==> src/rtl/mux4_rr_arbiter.sv <==
// Round-robin arbiter feeding a shared 4:1 select path.
// Each cycle it picks one requester, starting the search at a rotating priority pointer.
// The chosen operand is registered into a single valid/ready output slot.
// The slot reloads on the same edge it drains, so a steady stream moves one item per cycle.
module mux4_rr_arbiter #(
  parameter int WIDTH = 32
) (
  input  logic             clk,
  input  logic             rst_n,
  input  logic [3:0]       req,
  input  logic [WIDTH-1:0] data_a,
  input  logic [WIDTH-1:0] data_b,
  input  logic [WIDTH-1:0] data_c,
  input  logic [WIDTH-1:0] data_d,
  output logic [3:0]       gnt,
  output logic [1:0]       sel,
  output logic             out_valid,
  output logic [WIDTH-1:0] out_data,
  input  logic             out_ready
);

  typedef enum logic {EMPTY = 1'b0, FULL = 1'b1} slot_t;

  slot_t            state, state_nxt;
  logic [1:0]       ptr;
  logic             load_en;
  logic             win_found;
  logic [1:0]       win_idx;
  logic             take;
  logic [WIDTH-1:0] win_data;

  // Slot may accept a new item when empty or when its current item leaves this edge
  assign load_en = (state == EMPTY) || out_ready;

  // Rotating priority scan: first set request at ptr, ptr+1, ptr+2, ptr+3 (mod 4)
  always_comb begin
    logic [1:0] idx;
    win_found = 1'b0;
    win_idx   = ptr;
    idx       = ptr;
    for (int k = 0; k < 4; k++) begin
      idx = ptr + 2'(k);
      if (!win_found && req[idx]) begin
        win_found = 1'b1;
        win_idx   = idx;
      end
    end
  end

  // Grant is held off during reset so nothing is issued while state is being cleared
  always_comb begin
    gnt = 4'b0000;
    if (rst_n && load_en && win_found) gnt = 4'b0001 << win_idx;
  end

  assign take = |gnt;

  // Operand steering for the winning requester
  always_comb begin
    win_data = data_a;
    case (win_idx)
      2'd0: win_data = data_a;
      2'd1: win_data = data_b;
      2'd2: win_data = data_c;
      2'd3: win_data = data_d;
      default: win_data = data_a;
    endcase
  end

  // Slot state register
  always_ff @(posedge clk or negedge rst_n) begin
    if (!rst_n) state <= EMPTY;
    else        state <= state_nxt;
  end

  // Slot next state: a load always fills; a drain with nothing to reload empties
  always_comb begin
    state_nxt = state;
    if (take)                          state_nxt = FULL;
    else if (state == FULL && out_ready) state_nxt = EMPTY;
  end

  // Slot outputs
  always_comb begin
    out_valid = (state == FULL);
  end

  // Capture winner data/select and advance the pointer just past the winner
  always_ff @(posedge clk or negedge rst_n) begin
    if (!rst_n) begin
      out_data <= '0;
      sel      <= 2'b00;
      ptr      <= 2'b00;
    end else if (take) begin
      out_data <= win_data;
      sel      <= win_idx;
      ptr      <= win_idx + 2'd1;
    end
  end

endmodule

==> config.mk <==
export PLATFORM = asap7
export DESIGN_NAME = mux4_rr_arbiter
export DESIGN_NICKNAME = d
export VERILOG_FILES = /design/src/rtl/mux4_rr_arbiter.sv
export SDC_FILE = /design/constraint.sdc
export NUM_CORES = 1
export LEC_CHECK = 0
export BUFFER_PORTS_ARGS = -buffer_cell BUFx4_ASAP7_75t_R
export CAP_MARGIN = 20
export CORE_AREA = 1 1 13.5 10.6
export CORNER = TC
export CTS_BUF_LIST = BUFx8_ASAP7_75t_R
export DETAILED_ROUTE_END_ITERATION = 10
export DIE_AREA = 0 0 14.5 11.6
export PLACE_DENSITY = 0.75
export REMOVE_ABC_BUFFERS = 1
export SLEW_MARGIN = 20
export SYNTH_ARGS = -nofsm -noshare
export SYNTH_HDL_FRONTEND = slang
export SYNTH_SLANG_ARGS = --single-unit
==> constraint.sdc <==
# times in ps, capacitances in fF
create_clock -name clk -period 700 [get_ports clk]
set_input_delay 70 -clock clk [delete_from_list [all_inputs] [get_ports clk]]
set_output_delay 70 -clock clk [all_outputs]
set_load 0.5 [all_outputs]
**After elaboration in Yosys (flattened, before gate mapping)**

Cells that the tools add are included.

- Bits in registers: 37
- Input bits: 135
- Output and inout port bits: 39

- Bitwise logic cells: 1
- Reductions and logical operators: 13
- Multiplexer cells: 19
- Shift-type cells: 1
- Add/subtract/negate cells: 4
- Equal/unequal tests: 3
- Magnitude comparators: 4

Operators with widths:

| kind | count |
|---|---|
| 32-bit case mux with 4 select lines | 1 |
| 2-bit by 3-bit < comparator with 1-bit output (second input constant) | 4 |
| 1-bit two-way mux | 10 |
| 1-bit binary-select mux with 2-bit select | 4 |
| 1-bit logical AND | 6 |
| 2-bit two-way mux | 3 |
| 2-bit by 1-bit adder with 2-bit output (second input constant) | 2 |
| 2-bit adder (second input constant) | 2 |
| 2-bit equality test (second input constant) | 2 |
| 4-bit two-way mux | 1 |
| 4-bit OR reduction | 1 |
| 1-bit by 2-bit left shift with 4-bit output (first input constant) | 1 |
| 1-bit logical NOT | 3 |
| 2-bit by 1-bit equality test with 1-bit output (second input constant) | 1 |
| 2-bit logical NOT | 1 |
| 2-bit nonzero test | 1 |
| 1-bit logical OR | 1 |
| 1-bit inverter | 1 |

**Depth between registers and ports, before layout**

- Depth in word-level cells: 16
- Mapped depth: 9
- Gate-level depth less buffers: 6

**Worst setup path before layout**

OpenSTA, ideal clock, no wires.

- Path type: in2out
- From: in req[0]
- To: out gnt[2]
- Slack: 398.2 ps
- Stages: 7
- Arrival time: 231.8 ps
- Path through: BUFx6f -> NOR3x1 -> AO31x2 -> OA21x2 -> BUFx3 -> BUFx2 -> AND3x1

- Longest elaborated chain between the ends: 14
- Elaborated cells between the ends (all ways): 24

Ends and longest elaborated chain:

| element | RTL line | RTL |
|---|---|---|
| start, declared | 10 | `input logic [3:0] req,` |
| 1-bit binary-select mux with 2-bit select | 43 | `if (!win_found && req[idx]) begin` |
| 1-bit two-way mux (not written as such) | 43 |  |
| 1-bit two-way mux | 43 |  |
| 1-bit logical NOT | 43 |  |
| 1-bit logical AND | 43 |  |
| 1-bit two-way mux | 43 |  |
| 1-bit logical NOT | 43 |  |
| 1-bit logical AND | 43 |  |
| 1-bit two-way mux | 43 |  |
| 1-bit logical NOT | 43 |  |
| 1-bit logical AND | 43 |  |
| 2-bit two-way mux or 1-bit two-way mux (tied branches) | 43 |  |
| 1-bit by 2-bit left shift with 4-bit output or 1-bit logical AND (tied branches) | 53 | `if (rst_n && load_en && win_found) gnt = 4'b0001 << win_idx;` |
| 4-bit two-way mux * | 53 |  |
| end, declared | 15 | `output logic [3:0] gnt,` |

Every way passes the cells marked *; elsewhere a longest branch is shown, timed or not. The select of a mux whose other input is x is not followed.

**Worst setup path in the final report**

- From: reg ptr[0]
- To: out gnt[0]

- Longest elaborated chain between the ends: 14
- Elaborated cells between the ends (all ways): 27

Ends and longest elaborated chain:

| element | RTL line | RTL |
|---|---|---|
| start, declared | 25 | `logic [1:0] ptr;` |
| start signal, assigned | 97 | `ptr <= win_idx + 2'd1;` |
| branches (longest 13 deep; another with 2-bit by 1-bit adder with 2-bit output) | -- |  |
| 4-bit two-way mux * | 53 |  |

Mark *: on every way between the ends. The select of a mux whose other input is x is not followed.

==> PnR_summary.wiki <==
{| class="wikitable"
! Metric !! Value
|-
| Result of the run || complete, no violations
|-
| Maximum frequency from static timing analysis || around 2400 MHz
|-
| Path class of the lowest-slack min-delay path || input pin to asynchronous set/reset pin
|-
| Critical path startpoint category || flop
|-
| Total of warnings raised by yosys || 1
|-
| Peak fanout along the critical path || 22
|-
| Post-route clock skew || between 2 and 3 ps
|-
| Rel. slew slack || 0.472
|-
| Deepest clock path buffer count || 2
|-
| Nets || roughly 630
|-
| Post-route worst setup slack || between 200 and 300 ps
|-
| Area of the die || 168 sq um
|-
| Area used by multi-input combinational logic || 22.0 sq um
|-
| Worst path arrival time || 339 ps
|-
| IO Port Bufs || roughly 170
|-
| FF-to-FF path depth || 6
|-
| Critical path class || flop to output port
|-
| Fraction of the yosys area taken by sequential cells || 0.350
|-
| Internal power contribution || 0.000259 W
|-
| Number of core rows || 35
|-
| Required arrival time at the worst endpoint || 630 ps
|-
| Synthesis-stage register bit count || 37
|-
| Die height || between 10 and 15 um
|-
| Launching point of the worst reg2reg path || ptr[0]
|-
| Worst setup timing slack at the placement stage || around 300 ps
|-
| Commonest cells after routing, fill and taps aside || 173 x BUFx4_ASAP7_75t_R, 67 x AND2x2_ASAP7_75t_R, 43 x INVx1_ASAP7_75t_R
|-
| Wire length of the first global-routing pass || around 1800 um
|-
| Number of optimization iterations in the first detailed-route pass || 4
|-
| Cts hold-fix bufs || 0
|-
| Max IR drop VDD || 1.37 mV
|-
| Number of H-tree levels || 2
|-
| IO Pins || between 150 and 200
|-
| Setup crit end || gnt[0]
|-
| CTS tree || built
|-
| Unique cell type count in the Yosys netlist || 24
|-
| Leakage power of the design || 49.0 nW
|-
| Setup crit end kind || output port
|-
| Initial Util || 0.340
|-
| Post-layout min period || ~400 ps
|-
| Clock Power Share || 0.120
|-
| Setup TNS || 0 ps
|-
| Net load switching power || approximately 0.00012 W
|-
| Most used flip-flop cell after synthesis || DFFASRHQNx1_ASAP7_75t_R
|-
| FFs w/ async S/R, synth || 1.00
|-
| Gr usage total || 0.0827
|-
| Number of remaining DRC errors || 0
|-
| R2r endpoint || out_data[1]
|-
| Ratio of final minimum period to clock period || 0.585
|-
| Mapped Area || between 40 and 50 sq um
|-
| Number of instances in the synthesized netlist || 295
|-
| Number of DRC markers in iteration 0 || 134
|-
| Fillers || around 610
|-
| Pin count of the biggest net entering global routing || 41
|-
| Final Hold Fails || 0
|-
| Max_cap viols || 0
|-
| Fraction of power spent switching nets || 0.320
|-
| Mean area per synthesized cell || 0.136 sq um
|-
| Source-to-sink clock delay at the later pin of the worst-skew pair || 47 ps
|-
| Via total after detailed routing || about 3,600
|-
| Number of buffers inserted during clock tree synthesis || 5
|-
| Layout cell share with drive strength beyond 1 || 0.659
|-
| Final-report setup violation count || 0
|-
| Overall overflow remaining after global route || 0
|-
| Slew at the pin closest to its max-slew limit || roughly 170 ps
|-
| Antenna violation net count after detailed routing || 0
|-
| Vias per std cell || 6.47
|-
| Half-perimeter wire length after detailed placement || ~870 um
|-
| Number of buffers inserted by post-CTS setup repair || 0
|-
| Total wirelength of the detailed-routed design || between 1000 and 1500 um
|-
| Sequential standard cell area || between 10 and 15 sq um
|-
| Number of global-route vias before repair || ~3,800
|-
| Power per cell area || around 6300 mW/mm^2
|-
| Signed area change from the synthesized netlist to the final layout || 51.5%
|-
| Clock transition at the registers of the reported paths || roughly 15 ps
|-
| Register-to-register path setup slack || ~340 ps
|-
| Most frequent standard cell in the layout excluding fill and tap cells || BUFx4_ASAP7_75t_R
|-
| GPL Wtd Cong || roughly 0.54
|-
| CTS resizes || 0
|-
| Unrepaired setup endpoints after global routing || false
|-
| Max-slew violation count || 0
|-
| Number of antenna cells inserted || 0
|-
| Width of the die || between 10 and 15 um
|-
| Worst Setup SP || ptr[0]
|-
| Root buf cell || BUFx8_ASAP7_75t_R
|-
| Number of sinks driven by the clock tree || 37
|-
| Sequential Power Share || 0.283
|-
| Gate power share || 0.597
|-
| Wire length per cell || approximately 2.0 um
|-
| Core Box Area || 118 sq um
|}
how the worst min path moves through the flow:
| stage | to | from | slack, ps | cells after the start |
|---|---|---|---|---|
| 6_report | out_data[6] | rst_n | 35 | 1 |
| 5_1_grt | out_data[6] | rst_n | 37 | 1 |
| 4_1_cts | out_data[6] | rst_n | 38 | 1 |
| 3_5_place_dp | sel[0] | sel[0] | 71 | 2 |
| 3_3_place_gp | sel[0] | sel[0] | 70 | 2 |
| 2_1_floorplan | out_data[0] | rst_n | 49 | 0 |
power groups by stage:
stage               logic [W]  clock network [W]  registers, W
global placement     0.000225                  0      0.000109
detailed placement   0.000229                  0      0.000109
global route         0.000240          0.0000484      0.000109
floorplan            0.000140                  0      0.000108
CTS                  0.000229          0.0000469      0.000108
finish               0.000228          0.0000457      0.000108
flip-flops by register name, summed over array words and instances (netlist names):
| register | flops |
|---|---|
| ptr | 2 |
| sel | 2 |
| out_valid | 1 |
| out_data | 32 |
area by class of cell:
type                    instances  area share
multi-input cells             193       0.362
inverters                      40      0.0289
flip-flops and latches         37       0.231
clock buffers                   5      0.0144
clock inverters                 3     0.00216
repair buffers                177       0.301
well taps                      70      0.0337
tie cells                      37      0.0267
cell usage after synthesis, types with 2 or more instances:
cell type                 n  area [sq um]
OR3x1_ASAP7_75t_R         2         0.175
INVx1_ASAP7_75t_R        40          1.75
BUFx6f_ASAP7_75t_R        4         0.583
AO221x1_ASAP7_75t_R      32          4.67
BUFx3_ASAP7_75t_R         2         0.175
DFFASRHQNx1_ASAP7_75t_R  37          14.0
AND3x1_ASAP7_75t_R        4         0.350
AO21x1_ASAP7_75t_R        4         0.350
OA21x2_ASAP7_75t_R       37          3.78
OAI21x1_ASAP7_75t_R       3         0.350
AND2x4_ASAP7_75t_R        3         0.437
AND2x2_ASAP7_75t_R       67          5.86
OA22x2_ASAP7_75t_R       32          4.67
NOR3x1_ASAP7_75t_R        2         0.321
BUFx2_ASAP7_75t_R        17          1.24
critical path: stages (launching register included):
cell                     delay, ps
DFFASRHQNx1_ASAP7_75t_R         85
NAND2x2_ASAP7_75t_R             15
OA211x2_ASAP7_75t_R             39
OAI21x1_ASAP7_75t_R             80
AND3x1_ASAP7_75t_R              44
BUFx4_ASAP7_75t_R               25
routing by layer:
metal	routed length (um)	vias up	track usage
M7	0	-	0
M4	136	105	0.0431
M5	86	0	0.0349
M6	0	0	0
M3	493	282	0.152
M1	-	1396	-
M2	422	1854	0.178
cell families after synthesis:
group	count (synthesis)	synth area share
AOI/OAI and AO/OA	112	0.362
and+or+nand+nor	81	0.187
buffers and inverters	64	0.100
DFF	37	0.350
other	1	0.00109
metrics by stage:
step           power, W  hold WS [ps]  cell area, sq um   util  instances
2_1_floorplan  0.000249          48.8              39.4      -        307
3_3_place_gp   0.000334          70.2              59.0  0.501        550
3_5_place_dp   0.000338          71.4              59.3  0.503        552
4_1_cts        0.000384          37.7              60.3  0.512        560
5_1_grt        0.000397          36.6              60.6  0.514        562
6_report       0.000381          35.5              60.6  0.514        562
No activity file was read; power rests on OpenSTA's default activity.
